File: src/rtl/dcache_pkg.sv
// Shared constants and types for the TL-stage data cache controller.
package dcache_pkg;

  localparam logic [6:0] OPC_LOAD  = 7'b0000011;
  localparam logic [6:0] OPC_STORE = 7'b0100011;

  localparam logic [2:0] F3_B = 3'b000;
  localparam logic [2:0] F3_W = 3'b010;

  localparam int LINE_BYTES    = 16;
  localparam int OFFSET_W      = $clog2(LINE_BYTES);
  localparam int NUM_LINES_DEF = 4;
  localparam int INDEX_W       = $clog2(NUM_LINES_DEF);
  localparam int TAG_W         = 32 - OFFSET_W - INDEX_W;

  typedef enum logic [1:0] {
    IDLE = 2'd0,
    WB   = 2'd1,
    FILL = 2'd2
  } state_t;

endpackage

File: src/rtl/tl_dcache_ctrl_if.sv
// Line-granular memory port between the data cache and the memory system.
interface tl_dcache_ctrl_if;

  logic         mem_req_o;
  logic         mem_we_o;
  logic [31:0]  mem_addr_o;
  logic [127:0] mem_wdata_o;
  logic [127:0] mem_rdata_i;
  logic         mem_ack_i;

  modport master (
    output mem_req_o, mem_we_o, mem_addr_o, mem_wdata_o,
    input  mem_rdata_i, mem_ack_i
  );

  modport slave (
    input  mem_req_o, mem_we_o, mem_addr_o, mem_wdata_o,
    output mem_rdata_i, mem_ack_i
  );

endinterface

File: src/rtl/dcache_array.sv
// Register-based valid/dirty/tag/data storage for a direct-mapped cache.
module dcache_array #(
  parameter int NUM_LINES = 4,
  parameter int IDX_W     = 2,
  parameter int TAG_W     = 26,
  parameter int LINE_W    = 128
) (
  input  logic                i_clk,
  input  logic                i_rst,
  input  logic [IDX_W-1:0]    i_idx,
  output logic                o_valid,
  output logic                o_dirty,
  output logic [TAG_W-1:0]    o_tag,
  output logic [LINE_W-1:0]   o_data,
  input  logic                i_wr_en,
  input  logic [LINE_W/8-1:0] i_wr_be,
  input  logic [LINE_W-1:0]   i_wr_data,
  input  logic                i_fill_en,
  input  logic [TAG_W-1:0]    i_fill_tag,
  input  logic [LINE_W-1:0]   i_fill_data,
  input  logic                i_clean_en
);

  localparam int unsigned NB = LINE_W / 8;

  logic [NUM_LINES-1:0] r_valid;
  logic [NUM_LINES-1:0] r_dirty;
  logic [TAG_W-1:0]     r_tag  [NUM_LINES];
  logic [LINE_W-1:0]    r_data [NUM_LINES];

  assign o_valid = r_valid[i_idx];
  assign o_dirty = r_dirty[i_idx];
  assign o_tag   = r_tag[i_idx];
  assign o_data  = r_data[i_idx];

  always_ff @(posedge i_clk) begin
    if (i_rst) begin
      r_valid <= '0;
      r_dirty <= '0;
    end else if (i_fill_en) begin
      r_valid[i_idx] <= 1'b1;
      r_dirty[i_idx] <= 1'b0;
    end else if (i_clean_en) begin
      r_dirty[i_idx] <= 1'b0;
    end else if (i_wr_en) begin
      r_dirty[i_idx] <= 1'b1;
    end
  end

  // Tag and data need no reset: valid gates every use of them.
  always_ff @(posedge i_clk) begin
    if (i_fill_en) begin
      r_tag[i_idx]  <= i_fill_tag;
      r_data[i_idx] <= i_fill_data;
    end else if (i_wr_en) begin
      for (int unsigned b = 0; b < NB; b++) begin
        if (i_wr_be[b]) r_data[i_idx][b*8 +: 8] <= i_wr_data[b*8 +: 8];
      end
    end
  end

endmodule

File: src/rtl/tl_dcache_ctrl.sv
// TL-stage data cache: direct-mapped, write-back, write-allocate lookup with
// pipeline stall and a write-back/refill sequencer on the line memory port.
module tl_dcache_ctrl #(
  parameter int NUM_LINES  = 4,
  parameter int LINE_BYTES = 16
) (
  input  logic                    clk_i,
  input  logic                    rst_i,
  input  logic [31:0]             tl_cache_addr_i,
  input  logic [31:0]             tl_store_data_i,
  input  logic [31:0]             tl_instruction_i,
  input  logic                    tl_int_write_enable_i,
  output logic                    stall_core_o,
  output logic [31:0]             tl_load_data_o,
  output logic                    wb_int_write_enable_o,
  tl_dcache_ctrl_if.master        mem
);

  import dcache_pkg::*;

  localparam int OW = $clog2(LINE_BYTES);
  localparam int IW = $clog2(NUM_LINES);
  localparam int TW = 32 - OW - IW;
  localparam int LW = LINE_BYTES * 8;

  state_t r_state;
  state_t w_next;

  logic          w_is_load, w_is_store, w_access, w_is_byte, w_hit;
  logic [IW-1:0] w_idx;
  logic [TW-1:0] w_tag;
  logic [OW-1:0] w_off;
  logic [OW-3:0] w_word_sel;
  logic [1:0]    w_bsel;
  logic          w_valid, w_dirty;
  logic [TW-1:0] w_vtag;
  logic [LW-1:0] w_line;
  logic [31:0]   w_word;
  logic [7:0]    w_byte;
  logic          w_wr_en, w_fill_en, w_clean_en;
  logic [LINE_BYTES-1:0] w_be;
  logic [LW-1:0] w_wr_data;
  logic          w_unused;

  assign w_is_load  = tl_instruction_i[6:0] == OPC_LOAD;
  assign w_is_store = tl_instruction_i[6:0] == OPC_STORE;
  assign w_access   = w_is_load || w_is_store;
  assign w_is_byte  = tl_instruction_i[14:12] == F3_B;
  assign w_unused   = ^{tl_instruction_i[31:15], tl_instruction_i[11:7]};

  assign w_off      = tl_cache_addr_i[OW-1:0];
  assign w_word_sel = w_off[OW-1:2];
  assign w_bsel     = w_off[1:0];
  assign w_idx      = tl_cache_addr_i[OW+IW-1:OW];
  assign w_tag      = tl_cache_addr_i[31:OW+IW];

  dcache_array #(
    .NUM_LINES (NUM_LINES),
    .IDX_W     (IW),
    .TAG_W     (TW),
    .LINE_W    (LW)
  ) u_array (
    .i_clk       (clk_i),
    .i_rst       (rst_i),
    .i_idx       (w_idx),
    .o_valid     (w_valid),
    .o_dirty     (w_dirty),
    .o_tag       (w_vtag),
    .o_data      (w_line),
    .i_wr_en     (w_wr_en),
    .i_wr_be     (w_be),
    .i_wr_data   (w_wr_data),
    .i_fill_en   (w_fill_en),
    .i_fill_tag  (w_tag),
    .i_fill_data (mem.mem_rdata_i),
    .i_clean_en  (w_clean_en)
  );

  assign w_hit        = w_access && w_valid && (w_vtag == w_tag);
  assign stall_core_o = (r_state != IDLE) || (w_access && !w_hit);
  assign wb_int_write_enable_o = tl_int_write_enable_i && !stall_core_o;

  assign w_word = w_line[{w_word_sel, 5'b0} +: 32];
  assign w_byte = w_word[{w_bsel, 3'b0} +: 8];
  assign tl_load_data_o = (w_is_load && !stall_core_o) ?
                          (w_is_byte ? {{24{w_byte[7]}}, w_byte} : w_word) : '0;

  // Store data is replicated across the line; the byte enables pick the lane.
  assign w_wr_en    = (r_state == IDLE) && w_is_store && w_hit;
  assign w_be       = w_is_byte ? (LINE_BYTES'(1) << w_off)
                                : (LINE_BYTES'(4'hF) << {w_word_sel, 2'b00});
  assign w_wr_data  = w_is_byte ? {LINE_BYTES{tl_store_data_i[7:0]}}
                                : {(LINE_BYTES/4){tl_store_data_i}};
  assign w_fill_en  = (r_state == FILL) && mem.mem_ack_i;
  assign w_clean_en = (r_state == WB) && mem.mem_ack_i;

  always_comb begin
    w_next = r_state;
    unique case (r_state)
      IDLE: if (w_access && !w_hit) w_next = (w_valid && w_dirty) ? WB : FILL;
      WB:   if (mem.mem_ack_i) w_next = FILL;
      FILL: if (mem.mem_ack_i) w_next = IDLE;
      default: w_next = IDLE;
    endcase
  end

  always_ff @(posedge clk_i) begin
    if (rst_i) r_state <= IDLE;
    else       r_state <= w_next;
  end

  always_comb begin
    mem.mem_req_o   = 1'b0;
    mem.mem_we_o    = 1'b0;
    mem.mem_addr_o  = '0;
    mem.mem_wdata_o = '0;
    unique case (r_state)
      WB: begin
        mem.mem_req_o   = 1'b1;
        mem.mem_we_o    = 1'b1;
        mem.mem_addr_o  = {w_vtag, w_idx, {OW{1'b0}}};
        mem.mem_wdata_o = w_line;
      end
      FILL: begin
        mem.mem_req_o  = 1'b1;
        mem.mem_addr_o = {w_tag, w_idx, {OW{1'b0}}};
      end
      default: ;
    endcase
  end

endmodule

File: src/flat_wrapper.sv
// flat-port wrapper written by rule: the top's interface ports become plain ports
module tl_dcache_ctrl_flat import dcache_pkg::*;
#(
  parameter int NUM_LINES  = 4,
  parameter int LINE_BYTES = 16
)
  (clk_i, rst_i, tl_cache_addr_i, tl_store_data_i, tl_instruction_i, tl_int_write_enable_i, stall_core_o, tl_load_data_o, wb_int_write_enable_o, mem_mem_req_o, mem_mem_we_o, mem_mem_addr_o, mem_mem_wdata_o, mem_mem_rdata_i, mem_mem_ack_i);
  tl_dcache_ctrl_if mem_i ();
  input  logic clk_i;
  input  logic rst_i;
  input  logic [31:0] tl_cache_addr_i;
  input  logic [31:0] tl_store_data_i;
  input  logic [31:0] tl_instruction_i;
  input  logic tl_int_write_enable_i;
  output logic stall_core_o;
  output logic [31:0] tl_load_data_o;
  output logic wb_int_write_enable_o;
  output wire logic [$bits(mem_i.mem_req_o)-1:0] mem_mem_req_o;
  output wire logic [$bits(mem_i.mem_we_o)-1:0] mem_mem_we_o;
  output wire logic [$bits(mem_i.mem_addr_o)-1:0] mem_mem_addr_o;
  output wire logic [$bits(mem_i.mem_wdata_o)-1:0] mem_mem_wdata_o;
  input wire logic [$bits(mem_i.mem_rdata_i)-1:0] mem_mem_rdata_i;
  input wire logic [$bits(mem_i.mem_ack_i)-1:0] mem_mem_ack_i;
  assign mem_mem_req_o = mem_i.mem_req_o;
  assign mem_mem_we_o = mem_i.mem_we_o;
  assign mem_mem_addr_o = mem_i.mem_addr_o;
  assign mem_mem_wdata_o = mem_i.mem_wdata_o;
  assign mem_i.mem_rdata_i = mem_mem_rdata_i;
  assign mem_i.mem_ack_i = mem_mem_ack_i;
  tl_dcache_ctrl #(.NUM_LINES(NUM_LINES), .LINE_BYTES(LINE_BYTES)) u_core (.clk_i(clk_i), .rst_i(rst_i), .tl_cache_addr_i(tl_cache_addr_i), .tl_store_data_i(tl_store_data_i), .tl_instruction_i(tl_instruction_i), .tl_int_write_enable_i(tl_int_write_enable_i), .stall_core_o(stall_core_o), .tl_load_data_o(tl_load_data_o), .wb_int_write_enable_o(wb_int_write_enable_o), .mem(mem_i));
endmodule
File: config.mk
export PLATFORM = ihp-sg13g2
export DESIGN_NAME = tl_dcache_ctrl_flat
export DESIGN_NICKNAME = d
export VERILOG_FILES = /design/src/rtl/dcache_pkg.sv /design/src/rtl/tl_dcache_ctrl_if.sv /design/src/rtl/dcache_array.sv /design/src/rtl/tl_dcache_ctrl.sv /design/src/flat_wrapper.sv
export SDC_FILE = /design/constraint.sdc
export NUM_CORES = 1
export LEC_CHECK = 0
export BUFFER_PORTS_ARGS = -buffer_cell sg13g2_buf_2
export CAP_MARGIN = 10
export CORE_AREA = 35 35 445 530
export DETAILED_ROUTE_END_ITERATION = 16
export DIE_AREA = 0 0 480 565
export SLEW_MARGIN = 40
export SYNTH_ARGS = -nofsm -noshare
export SYNTH_HDL_FRONTEND = slang
export SYNTH_HIERARCHICAL = 1
export SYNTH_SLANG_ARGS = --single-unit
File: constraint.sdc
create_clock -name clk_i -period 5.7 [get_ports clk_i]
set_input_delay 0.285 -clock clk_i [delete_from_list [all_inputs] [get_ports clk_i]]
set_output_delay 0.285 -clock clk_i [all_outputs]
set_load 0.01 [all_outputs]
# After elaboration in Yosys (flattened, before gate mapping)
# Memories as Yosys holds them, arrays and structs flattened.
# Index checks and enable logic that the tools add are counted.
[word_totals] ff_bits=10 ramBits=616 inputBits=228 output_inout_bits=196 word_cells=164 n_memories=2
[op_classes] n_lt_le_gt_ge=2 eq_ne=8 shift=4 n_mux=104 bitwise=20 reduce_logical=21
[mem_list] memory="u_core.u_array.r_data" words=4 word_bits=128 read_ports=1 rd_ports_with_merged_regs=0 write_ports=1 line="dcache_array.sv:29" rtl="logic [LINE_W-1:0] r_data [NUM_LINES];"
[mem_list] memory="u_core.u_array.r_tag" words=4 word_bits=26 read_ports=1 rd_ports_with_merged_regs=0 write_ports=1 line="dcache_array.sv:28" rtl="logic [TAG_W-1:0] r_tag [NUM_LINES];"
[ops] operator="128-bit two-way mux" n=2
[ops] operator="8-bit two-way mux" n=16
[ops] operator="128-bit by 8-bit variable part select with 32-bit output" n=1
[ops] operator="1-bit two-way mux" n=71
[ops] operator="32-bit two-way mux" n=2
[ops] operator="32-bit case mux with 2 select lines" n=1
[ops] operator="32-bit by 6-bit variable part select with 8-bit output" n=1
[ops] operator="26-bit == test" n=1
[ops] operator="16-bit two-way mux" n=1
[ops] operator="1-bit OR" n=16
[ops] operator="1-bit by 4-bit << shifter with 16-bit output, first input constant" n=1
[ops] operator="4-bit by 4-bit << shifter with 16-bit output, first input constant" n=1
[ops] operator="4-bit two-way mux" n=3
[ops] operator="1-bit logical AND" n=11
[ops] operator="2-bit two-way mux" n=4
[ops] operator="4-bit OR" n=2
[ops] operator="7-bit by 2-bit == test with 1-bit output, second input constant" n=1
[ops] operator="7-bit by 6-bit == test with 1-bit output, second input constant" n=1
[ops] operator="2-bit case mux with 3 select lines" n=1
[ops] operator="4-bit bitwise AND" n=1
[ops] operator="1-bit binary-select mux with 2-bit select" n=2
[ops] operator="2-bit != test, second input constant" n=2
[ops] operator="4-bit inverter" n=1
[ops] operator="3-bit zero test" n=1
[ops] operator="other kinds (13)" n=15

# Longest topological paths before layout
# Gate-level depths: netlist (run 1).
[logic_depth] depth_word=10 depth_mapped=16 depth_no_buf=8

# By module
# Netlist (run 1), hierarchy kept.
[by_module_without_submodules] mod="dcache_array" n_inst=1 cells_per_inst=1805 area_per_inst_um2=54147.1 seq_area_each_um2=30569.0
[by_module_without_submodules] mod="tl_dcache_ctrl" n_inst=1 cells_per_inst=520 area_per_inst_um2=6006.5 seq_area_each_um2=98.0

# Worst setup path after synthesis (run 1)
# Ideal clock, no wire load.
[synth_path] path_type="input to register" startpoint="input tl_cache_addr_i[4]" endpoint="memory u_core.u_array.r_data[3][88]" setup_ns=0.122 arrival_time_ns=2.376 t_required_ns=5.578 slack_ns=3.203 stages=15 path_buffers=7 path_cell_list="buf_8 -> buf_2 -> buf_4 -> mux4_1 -> xnor2_1 -> nand4_1 -> or4_1 -> buf_4 -> nor4_1 -> buf_16 -> buf_8 -> a21oi_2 -> nor2_1 -> buf_4 -> mux2_1"
[synth_via] word_cells_on_any_way=12 cone_classes="eq/ne: 1; mux: 6; bitwise: 1; reduce/logical: 3; memory: 1"
[synth_lines] item="from (decl)" line="flat_wrapper.sv:11" rtl="input logic [31:0] tl_cache_addr_i;"
[synth_lines] item="memory 4 x 26 bit (*)"
[synth_lines] item="named net u_core.w_vtag[15]" line="tl_dcache_ctrl.sv:36" rtl="logic [TW-1:0] w_vtag;"
[synth_lines] item="26-bit == test (*)" line="tl_dcache_ctrl.sv:79" rtl="assign w_hit = w_access && w_valid && (w_vtag == w_tag);"
[synth_lines] item="1-bit logical AND (*)" line="tl_dcache_ctrl.sv:79"
[synth_lines] item="1-bit logical AND (*)" line="tl_dcache_ctrl.sv:89" rtl="assign w_wr_en = (r_state == IDLE) && w_is_store && w_hit;"
[synth_lines] item="named net u_core.w_wr_en" line="tl_dcache_ctrl.sv:40" rtl="logic w_wr_en, w_fill_en, w_clean_en;"
[synth_lines] item="1-bit two-way mux (*)" line="dcache_array.sv:55" rtl="end else if (i_wr_en) begin"
[synth_lines] item="1-bit two-way mux (*)" line="dcache_array.sv:52" rtl="if (i_fill_en) begin"
[synth_lines] item="1-bit two-way mux (not written as such) (*)" line="dcache_array.sv:57" rtl="if (i_wr_be[b]) r_data[i_idx][b*8 +: 8] <= i_wr_data[b*8 +: 8];"
[synth_lines] item="8-bit two-way mux (no source line) / 1-bit OR (equally long branches)"
[synth_lines] item="to (decl)" line="dcache_array.sv:29"
# Mark *: on every way through the listed nets, which the timed path passes. The rest lies on a longest branch. The select of a mux whose other input is x is not followed.

# Worst setup path after layout (run 1)
[layout_path] startpoint="input tl_cache_addr_i[4]" endpoint="output tl_load_data_o[3]"
[layout_via] word_cells_on_any_way=16 cone_classes="eq/ne: 1; shift: 2; mux: 4; reduce/logical: 7; memory: 2"
[layout_lines] item="memory 4 x 128 bit"
[layout_lines] item="named net u_core.w_line[43]" line="tl_dcache_ctrl.sv:37" rtl="logic [LW-1:0] w_line;"
[layout_lines] item="128-bit by 8-bit variable part select with 32-bit output" line="tl_dcache_ctrl.sv:83" rtl="assign w_word = w_line[{w_word_sel, 5'b0} +: 32];"
[layout_lines] item="32-bit by 6-bit variable part select with 8-bit output" line="tl_dcache_ctrl.sv:84" rtl="assign w_byte = w_word[{w_bsel, 3'b0} +: 8];"
[layout_lines] item="32-bit two-way mux" line="tl_dcache_ctrl.sv:86" rtl="(w_is_byte ? {{24{w_byte[7]}}, w_byte} : w_word) : '0;"
[layout_lines] item="32-bit two-way mux" line="tl_dcache_ctrl.sv:85" rtl="assign tl_load_data_o = (w_is_load && !stall_core_o) ?"
[layout_lines] item="to (decl)" line="flat_wrapper.sv:16" rtl="output logic [31:0] tl_load_data_o;"
# The timed path passes the listed nets, and every way through them passes these cells. The select of a mux whose other input is x is not followed.

==> reports/metrics.csv, run 1 <==
stage,metric,value,unit
cells_and_area,nNetsFinal,3624,
routing,first_pass_iters,5,
routing,via_per_inst,6.080,
global_route,grt_max_degree,17,
timing,slew_violations,0,
cells_and_area,area_growth,17.36,%
logic_synthesis,yosys_warnings,5,
outcome,status,"finished, violations left",
power_and_ir_drop,p_per_area,159.3,nW/um^2
logic_synthesis,synth.area.mux_share,0.3497,
die,tapCellCount,0,
clock_network,cts_setup_buffers,0,
setup_path,worstSetupEndpointType,primary output,
global_route,grt_pass1_wl,208500,um
logic_synthesis,synth_comb_area_leader,multiplexers,
logic_synthesis,synth-xor-area-share,0.006274,
timing,drv_fanout,1,
setup_path,worst-setup-path-type,in2out,
clock_network,cts_hold_buf,0,
setup_path,cp_max_fo,8,
outcome,failed_checks,max-fanout violations,
timing,fin_tns_setup,0,ps
timing,hold_violations,0,
logic_synthesis,synth_compound_area_frac,0.02351,
die,start_util,0.2986,
timing,worst_hold_slack,148.2,ps
die,core,201400,sq um
routing,metal3_length,80650,um
routing,wl_per_cell,45.21,um
setup_path,worst-path-buf-inv,8,
clock_network,htree_levels,4,
clock_network,clockBufferDepth,3,
setup_path,crit_slowest_cell,a221oi_1,
routing,drc_errors,0,
power_and_ir_drop,leakage,8627,nW
setup_path,worstPathArrival,3950,ps
routing,antenna_left,0,
setup_path,critical-path-top-delay-family,buffers and inverters,
logic_synthesis,synthSimpleGateAreaFrac,0.05019,
timing,fin_skew,11.42,ps
logic_synthesis,ys_types,36,
routing,dr.first_iter.drc_count,915,
die,dieArea,271200,sq um
die,std_cell_rows,130,
setup_path,path_cells,buf_2 -> buf_1 -> buf_1 -> buf_1 -> buf_1 -> buf_1 -> buf_1 -> mux4_1 -> mux4_1 -> a221oi_1 -> nor2_2 -> buf_2,
setup_path,worst_path_largest_cell_delay,660,ps
worst_hold_path,hp-class,in2reg,
logic_synthesis,yosys_most_used_dff,dfrbpq_1,
clock_network,numClockSinks,626,
logic_synthesis,synthCells,2325,
logic_synthesis,syn-cell-area,60150,sq um
timing,finalSetupViolations,0,
cells_and_area,seqCellArea,30670,sq um
power_and_ir_drop,ir_worst_vdd,2.164,mV
global_route,grt.overflow.total,0,
cells_and_area,drive_gt1_frac,0.1967,
placed_design,io_buffer_count,397,
clock_network,clk_latency,350,ps
clock_network,tritoncts,done,
logic_synthesis,synth_seq_cells,626,
cells_and_area,diodes,0,
flow_run,cap_viol_max_count,0,
logic_synthesis,yosysSeqAreaShare,0.5098,
setup_path,crit_top_cell,buf_1,
clock_network,cts-root-buf,buf_16,
placed_design,routabilityCongestion,0.5680,
die,io_pins,424,
routing,drt-metal2-wl,70690,um
routing,vias,20650,
timing,fmax,236.2,MHz
timing,rsz0062_at_grt,no,
logic_synthesis,synth.avg_cell_area,25.87,sq um
timing,max_slew_margin,0.6842,
global_route,grt_usage,0.07159,
routing,top_layer,Metal5,
cells_and_area,multi_input_area,25850,sq um
die,die_w,480,um
placed_design,dp_hpwl,125100,um
clock_network,clk_pin_slew_worst_paths,20,ps
timing,min_period_over_period,0.7426,
placed_design,dpl_cell_area,66150,sq um
clock_network,numCtsBuffers,96,
clock_network,cts-resized-gates,0,
routing,wl_metal4,2107,um
global_route,first_global_vias,22590,
setup_path,cp_data_required_time,5410,ps
setup_path,start_kind,primary input,
cells_and_area,stdcell_area,70590,sq um
timing,fin_crit,4233,ps
global_route,grt_antenna_before_repair,7,
die,die_h,565,um
cells_and_area,nFillCells,12340,
routing,wirelength,153500,um
timing,worstMarginPinSlew,791.9,ps
==> routing by layer <==
layer   GRT usage  vias up
Metal1          -    10660
Metal2     0.1498     9734
Metal3     0.1368      245
Metal4  0.0001515       12
Metal5          0        -
==> report_power, final <==
group,internal (W),switching [W]
Clock,0.00250,0.00134
Combinational,0.000453,0.000412
Sequential,0.00642,0.000114
Total,0.00937,0.00187
==> layout by cell type (no fill, tap or decap), types with 5 or more instances in the layout <==
| master | instances |
|---|---|
| mux2_2 | 96 |
| a21oi_1 | 15 |
| tiehi | 626 |
| mux4_1 | 188 |
| buf_16 | 98 |
| nand2_1 | 40 |
| nor2_1 | 64 |
| xor2_1 | 16 |
| xnor2_1 | 10 |
| nor2b_1 | 7 |
| buf_1 | 150 |
| nor2_2 | 35 |
| inv_1 | 67 |
| a22oi_1 | 27 |
| a21oi_2 | 39 |
| mux2_1 | 659 |
| nand2b_1 | 5 |
| nor4_1 | 6 |
| buf_2 | 397 |
| nand3b_1 | 17 |
| dfrbpq_1 | 626 |
| a221oi_1 | 7 |
| and2_1 | 133 |
| nor3_1 | 12 |
| o21ai_1 | 35 |
==> worst min-delay path, delay by kind of cell <==
kind            cells  cell delay, ps
buf+inv             1              70
compound gates      1              30
simple gates        1              70
==> flip-flops by register name (all words and copies together), names as in the netlist <==
register and flops:
u_core/u_array/r_data 512, u_core/u_array/r_tag 104, u_core/u_array/r_valid 4, u_core/r_state 2, u_core/u_array/r_dirty 4
==> Yosys cell counts (all sizes together) (2+ instances only) <==
master    n  share of area
mux2    755           0.23
dfrbpq  626           0.51
buf     201          0.054
mux4    188           0.12
and2    133          0.020
nor2     99          0.014
inv      68         0.0062
a21oi    54          0.012
nand2    40         0.0048
o21ai    35         0.0053
a22oi    27         0.0049
nand3b   17         0.0036
xor2     16         0.0039
nor3     12         0.0018
xnor2    10         0.0024
nor2b     9         0.0015
a221oi    7         0.0017
nor4      6         0.0011
nand2b    5        0.00075
nand4     4        0.00072
nand3     3        0.00045
or2       3        0.00045
or4       2        0.00048
tiehi     2        0.00024
==> final cells by class <==
cell class | instances | area share
clock buffer | 98 | 0.06297
tie | 630 | 0.06477
timing repair buffer | 547 | 0.06644
multi-input combinational | 1427 | 0.3661
sequential | 626 | 0.4344
inverter | 68 | 0.005269
==> path summary, 6_finish.rpt <==
path / start / endpoint / slack [ps] / cells after the start
worst min-delay path: rst_i / u_core/r_state[1] / 150 / 3
worst max register to register: u_core/u_array/r_tag[3][3] / u_core/u_array/r_data[3][87] / 2310 / 11
worst max-delay path: tl_cache_addr_i[4] / tl_load_data_o[3] / 1470 / 12
worst min register to register: u_core/u_array/r_valid[0] / u_core/u_array/r_valid[0] / 290 / 2
==> stage by stage <==
stage               worst slack [ps]  cells  total power (W)    util
detailed placement              1415   3298         0.007447  0.3284
global placement                1427   3298         0.007437  0.3284
finish                          1467   3396          0.01125  0.3505
global route                    1193   3396          0.01154  0.3505
floorplan                       3203   2952         0.007143       -
CTS                             1420   3396          0.01128  0.3505
==> cells by family after synthesis <==
family,count (synthesis)
other cells,3
flops,626
xor+xnor,26
mux,943
simple gates,335
compound gates,123
buf+inv,269
Note: power is estimated with default switching activity, not from simulation.
==> run 2: changes to the inputs <==
==> constraint.sdc (replaced) <==
create_clock -name clk_i -period 4.3 [get_ports clk_i]
set_input_delay 0.215 -clock clk_i [delete_from_list [all_inputs] [get_ports clk_i]]
set_output_delay 0.215 -clock clk_i [all_outputs]
set_load 0.01 [all_outputs]
==> reports/metrics.csv, run 2 (synthesized netlist as in run 1, its figures left out) <==
stage,metric,value,unit
outcome,failed_checks,max-fanout violations,
cells_and_area,seqCellArea,30670,sq um
global_route,first_global_vias,23180,
setup_path,cp_data_required_time,4090,ps
cells_and_area,diodes,0,
worst_hold_path,hp-class,in2reg,
global_route,grt_max_degree,17,
placed_design,io_buffer_count,397,
clock_network,htree_levels,4,
clock_network,clk_latency,350,ps
cells_and_area,area_growth,17.88,%
clock_network,cts-root-buf,buf_16,
power_and_ir_drop,seqPwrFrac,0.580,
timing,fmax,297.4,MHz
routing,wl_metal4,1528,um
clock_network,numClockSinks,626,
setup_path,start_kind,primary input,
power_and_ir_drop,leakage,8613,nW
timing,finalSetupViolations,0,
clock_network,tritoncts,done,
timing,fin_tns_setup,0,ps
cells_and_area,final_common_cell,mux2_1,
die,die_h,565,um
global_route,grt_usage,0.07302,
clock_network,clockBufferDepth,3,
cells_and_area,multi_input_area,25850,sq um
timing,fin_crit,3362,ps
die,dieArea,271200,sq um
die,std_cell_rows,130,
setup_path,worst-setup-path-type,in2out,
die,io_pins,424,
placed_design,routabilityCongestion,0.5691,
die,core,201400,sq um
power_and_ir_drop,sw_frac_of_total,0.1677,
power_and_ir_drop,switchingPower,0.002506,W
routing,antenna_left,0,
timing,worstMarginPinSlew,1021,ps
die,start_util,0.2986,
routing,drt-metal2-wl,73910,um
setup_path,worstPathArrival,3150,ps
routing,first_pass_iters,5,
routing,dr.first_iter.drc_count,921,
global_route,grt_pass1_wl,213300,um
global_route,grt.overflow.total,0,
cells_and_area,regMostFlops,u_core/u_array/r_data,
setup_path,reg2reg_slack,1180,ps
timing,fin_skew,9.031,ps
setup_path,worstSetupEndpointType,primary output,
timing,max_slew_margin,0.5927,
power_and_ir_drop,ir_worst_vdd,3.555,mV
cells_and_area,nNetsFinal,3658,
placed_design,dp_hpwl,127700,um
cells_and_area,largest_reg_flops,512,
cells_and_area,drive_gt1_frac,0.1982,
die,die_w,480,um
global_route,grt_antenna_before_repair,7,
power_and_ir_drop,p_per_area,210.7,nW/um^2
setup_path,cp_max_fo,8,
timing,slew_violations,0,
routing,metal3_length,81590,um
outcome,status,"finished, violations left",
clock_network,numCtsBuffers,96,
die,tapCellCount,0,
flow_run,cap_viol_max_count,0,
cells_and_area,stdcell_area,70910,sq um
routing,vias,20950,
timing,rsz0062_at_grt,no,
clock_network,cts-resized-gates,0,
routing,wirelength,157200,um
routing,via_per_inst,6.107,
timing,min_period_over_period,0.7820,
routing,drc_errors,0,
clock_network,clk_pin_slew_worst_paths,20,ps
placed_design,dpl_cell_area,66450,sq um
power_and_ir_drop,p_comb_frac,0.077,
cells_and_area,largestRegisters,"u_core/u_array/r_data x512, u_core/u_array/r_tag x104",
timing,drv_fanout,1,
cells_and_area,nFillCells,12350,
routing,wl_per_cell,45.81,um
timing,hold_violations,0,
cells_and_area,final_cell_mix,"659 x mux2_1, 626 x dfrbpq_1, 626 x tiehi",
power_and_ir_drop,p_clk_frac,0.343,
power_and_ir_drop,p_int,0.01243,W
-- run 2: cell count changes in the layout (fill, tap and decap cells not counted), sizes merged --
cell,previous run,this run
buf,645,678
dlygate4sd3,0,1
inv,68,69
-- run 2: worst max-delay path, cell delays in order --
cell	delay, ps
buf_2	170
buf_2	270
buf_2	240
buf_1	330
buf_1	330
buf_1	350
mux4_1	370
mux4_1	300
a221oi_1	190
buf_1	200
nor2_2	60
buf_2	110
-- run 2: per-stage QoR --
| step | utilization | hold slack, ps | setup slack (ps) | power (W) | cells |
|---|---|---|---|---|---|
| detailed placement | 0.3299 | 286.2 | 559.7 | 0.009866 | 3331 |
| finish | 0.3520 | 112.2 | 937.6 | 0.01494 | 3431 |
| floorplan | - | 261.3 | 1873 | 0.009468 | 2952 |
| global placement | 0.3299 | 279.4 | 575.4 | 0.009851 | 3331 |
| global route | 0.3520 | 9.512 | 661.4 | 0.01531 | 3431 |
| CTS | 0.3520 | 7.323 | 810.5 | 0.01498 | 3431 |
-- run 2: worst paths after layout --
check,startpoint,cells past startpoint,to
worst max-delay path,tl_cache_addr_i[4],12,tl_load_data_o[2]
worst min-delay path,tl_cache_addr_i[21],2,u_core/u_array/r_tag[3][15]
worst min register to register,u_core/u_array/r_dirty[0],2,u_core/u_array/r_dirty[0]
worst max register to register,u_core/u_array/r_tag[3][3],10,u_core/u_array/r_data[1][21]
-- run 2: area by class of cell --
cell class	instances	share of cell area
Inverter	68	0.005245
Clock buffer	98	0.06269
Timing Repair Buffer	581	0.07054
Sequential cell	626	0.4325
Tie cell	630	0.06448
Clock inverter	1	0.00007676
Multi-Input combinational cell	1427	0.3645
-- run 2: what timing repair did --
item | 4_1_cts | 5_1_grt
hold endpoints to repair | 2 | 0
hold buffers | 1 | 0
setup buffers | 0 | 0
-- run 2: per-layer routing --
layer	track usage	share of wire
Metal2	0.1542	0.47
Metal5	0	0.00090
Metal3	0.1382	0.52
Metal4	0.0004091	0.0097
-- run 2: power groups by stage --
stage | Sequential, W | Combinational (W) | Clock [W]
after floorplan | 0.00867 | 0.000798 | 0
after global placement | 0.00872 | 0.00113 | 0
after detailed placement | 0.00873 | 0.00113 | 0
after CTS | 0.00867 | 0.00115 | 0.00516
after global routing | 0.00870 | 0.00124 | 0.00538
final | 0.00867 | 0.00115 | 0.00513
==> run 3: changes to the inputs <==
--- a/config.mk
+++ b/config.mk
@@ -5,11 +5,12 @@
 export SDC_FILE = /design/constraint.sdc
 export NUM_CORES = 1
 export LEC_CHECK = 0
+export ABC_AREA = 1
 export BUFFER_PORTS_ARGS = -buffer_cell sg13g2_buf_2
 export CAP_MARGIN = 10
-export CORE_AREA = 35 35 445 530
+export CORE_AREA = 35 35 466 555
 export DETAILED_ROUTE_END_ITERATION = 16
-export DIE_AREA = 0 0 480 565
+export DIE_AREA = 0 0 501 590
 export SLEW_MARGIN = 40
 export SYNTH_ARGS = -nofsm -noshare
 export SYNTH_HDL_FRONTEND = slang
==> constraint.sdc (replaced) <==
create_clock -name clk_i -period 3.45 [get_ports clk_i]
set_input_delay 0.1725 -clock clk_i [delete_from_list [all_inputs] [get_ports clk_i]]
set_output_delay 0.1725 -clock clk_i [all_outputs]
set_load 0.01 [all_outputs]
==> reports/metrics.csv, run 3 <==
stage,metric,value,unit
die,io_pins,424,
logic_synthesis,syn-cell-area,66430,sq um
setup_path,worst_path_largest_cell_delay,320,ps
timing,fin_tns_setup,0,ps
worst_hold_path,hp-class,in2reg,
timing,max_slew_margin,0.4970,
placed_design,routabilityCongestion,0.5933,
timing,worst_hold_slack,103.5,ps
logic_synthesis,synth_most_common_cell,nand2_1,
global_route,grt.overflow.total,0,
setup_path,crit_top_cell,buf_2,
outcome,status,"finished, violations left",
placed_design,dp_hpwl,176600,um
clock_network,clk_latency,350,ps
cells_and_area,largest_reg_flops,512,
setup_path,worstPathArrival,3040,ps
clock_network,numClockSinks,626,
routing,wl_per_cell,37.33,um
logic_synthesis,synth.top_cell.area_share,0.4617,
power_and_ir_drop,leakage,9381,nW
clock_network,tritoncts,done,
setup_path,start_kind,primary input,
cells_and_area,nNetsFinal,6002,
setup_path,crit_slowest_cell,buf_1,
flow_run,cap_viol_max_count,0,
die,tapCellCount,0,
timing,drv_fanout,1,
routing,vias,34770,
logic_synthesis,post_synth_most_frequent_cells,"1483 x nand2_1, 666 x nand3_1, 626 x dfrbpq_1",
cells_and_area,drive_gt1_frac,0.1314,
placed_design,dp_cells,5661,
power_and_ir_drop,p_total,0.02065,W
logic_synthesis,yosysSeqAreaShare,0.4617,
logic_synthesis,yosys.area.top_type,dfrbpq_1,
timing,min_period_over_period,0.9313,
routing,drc_errors,0,
cells_and_area,final_common_cell,nand2_1,
timing,fmax,311.2,MHz
clock_network,clk_pin_slew_worst_paths,20,ps
cells_and_area,final_cell_mix,"1483 x nand2_1, 666 x nand3_1, 626 x dfrbpq_1, 626 x tiehi, 438 x buf_2",
setup_path,worstSetupEndpointType,primary output,
power_and_ir_drop,p_per_area,270.2,nW/um^2
routing,antenna_left,0,
die,std_cell_rows,136,
timing,slew_violations,0,
cells_and_area,instances_no_fill,5780,
setup_path,worst-path-buf-inv,7,
timing,rsz0062_at_grt,no,
cells_and_area,largestRegisters,"u_core/u_array/r_data x512, u_core/u_array/r_tag x104",
logic_synthesis,yosys_most_used_dff,dfrbpq_1,
timing,worstMarginPinSlew,1261,ps
routing,wirelength,215800,um
logic_synthesis,yosys_warnings,5,
clock_network,htree_levels,4,
timing,hold_violations,0,
clock_network,cts-root-buf,buf_16,
global_route,first_global_vias,33990,
outcome,failed_checks,max-fanout violations,
die,start_util,0.3001,
cells_and_area,regMostFlops,u_core/u_array/r_data,
global_route,grt_pass1_wl,293700,um
die,dieArea,295600,sq um
cells_and_area,area_growth,15.05,%
timing,fin_crit,3213,ps
die,core,221300,sq um
setup_path,cp_data_required_time,3280,ps
routing,dr.first_iter.drc_count,2487,
routing,first_pass_iters,6,
logic_synthesis,ys_types,35,
logic_synthesis,synthCells,4672,
power_and_ir_drop,ir_worst_vdd,17.10,mV
logic_synthesis,synth_seq_cells,626,
die,die_h,590,um
global_route,grt_antenna_before_repair,4,
routing,via_per_inst,6.016,
clock_network,cts-resized-gates,0,
placed_design,io_buffer_count,397,
global_route,grt_max_degree,17,
timing,finalSetupViolations,0,
die,die_w,501,um
setup_path,path_cells,buf_2 -> nor2_2 -> buf_1 -> buf_2 -> buf_2 -> buf_1 -> buf_1 -> a22oi_1 -> nand2_1 -> a22oi_1 -> nand3_1 -> nand2_1 -> o21ai_1 -> o21ai_1 -> a21oi_1 -> buf_2,
clock_network,numCtsBuffers,96,
logic_synthesis,synth.avg_cell_area,14.22,sq um
setup_path,cp_max_fo,7,
clock_network,clockBufferDepth,3,
global_route,grt_usage,0.09124,
setup_path,critical-path-top-delay-family,buffers and inverters,
setup_path,worst-setup-path-type,in2out,
logic_synthesis,synth_area_leaders,"dfrbpq_1 46%, nand2_1 16%, nand3_1 9.1%",
timing,fin_skew,18.15,ps
-- run 3: cell count changes in the layout (fill, tap and decap cells not counted), sizes merged, moves of 16 or more --
cell / previous run / this run
inv: 69 / 438
nor3: 12 / 28
o21ai: 35 / 148
nand3b: 17 / 1
a22oi: 27 / 321
nand3: 3 / 666
mux2: 755 / 0
nand2: 40 / 1558
nor2b: 9 / 138
nand4: 4 / 28
buf: 678 / 855
mux4: 188 / 0
and2: 133 / 34
nor2: 99 / 198
-- run 3: layout make-up --
cell class | instances | area [sq um]
flip-flops and latches | 626 | 30670
clock buffers | 97 | 4400
inverters | 435 | 2758
fillers | 14570 | 144900
clock inverters | 3 | 21.77
tie cells | 630 | 4572
repair buffers | 773 | 6650
multi-input cells | 3212 | 27340
diodes | 4 | 21.77
-- run 3: power by group --
| group | switching [W] | internal [W] | total (W) |
|---|---|---|---|
| clock | 0.00226 | 0.00409 | 0.00636 |
| combinational | 0.00152 | 0.000835 | 0.00236 |
| sequential | 0.000417 | 0.0115 | 0.0119 |
| total | 0.00420 | 0.0164 | 0.0206 |
-- run 3: tightest hold or removal path, stage by stage --
cell     delay (ps)
buf_2            70
inv_1            90
o21ai_1          80
-- run 3: per-stage QoR --
step,cell area [sq um],utilization,setup WS (ps)
after floorplan,70980,-,1301
after global placement,71740,0.3241,127.3
after detailed placement,71740,0.3241,148.8
after CTS,76410,0.3452,375.9
after global routing,76410,0.3452,150.2
final,76430,0.3453,237.0
-- run 3: final timing paths --
path | slack [ps] | to | cells past startpoint | from
max | 240 | tl_load_data_o[3] | 16 | tl_cache_addr_i[4]
min | 100 | u_core/u_array/r_tag[0][13] | 3 | tl_cache_addr_i[19]
max reg2reg | 620 | u_core/u_array/r_data[2][49] | 15 | u_core/u_array/r_tag[0][11]
min reg2reg | 290 | u_core/u_array/r_tag[1][19] | 2 | u_core/u_array/r_tag[1][19]
-- run 3: cell families (layout without fill, tap and decap cells) --
group / after synthesis / after routing / share of synthesized area
other cells: 3 / 634 / 0.0003278
xor+xnor: 14 / 14 / 0.003060
compound gates: 539 / 539 / 0.08404
simple gates: 2659 / 2659 / 0.3243
flops: 626 / 626 / 0.4617
buf+inv: 831 / 1308 / 0.1265
-- run 3: routing by layer --
metal / routed length, um / part of all wire / global-route usage / up-vias
Metal3: 111200 / 0.52 / 0.1721 / 1474
Metal5: 4182 / 0.019 / 0.005133 / -
Metal4: 12050 / 0.056 / 0.003279 / 125
Metal2: 88310 / 0.41 / 0.1843 / 16010
Metal1: - / - / - / 17160
-- run 3: repair_timing --
action / in CTS / in global routing
setup buffers: 0 / 0
endpoints found under the hold margin: 43 / 0
endpoints found under the setup margin: 0 / 0
hold buffers: 15 / 0
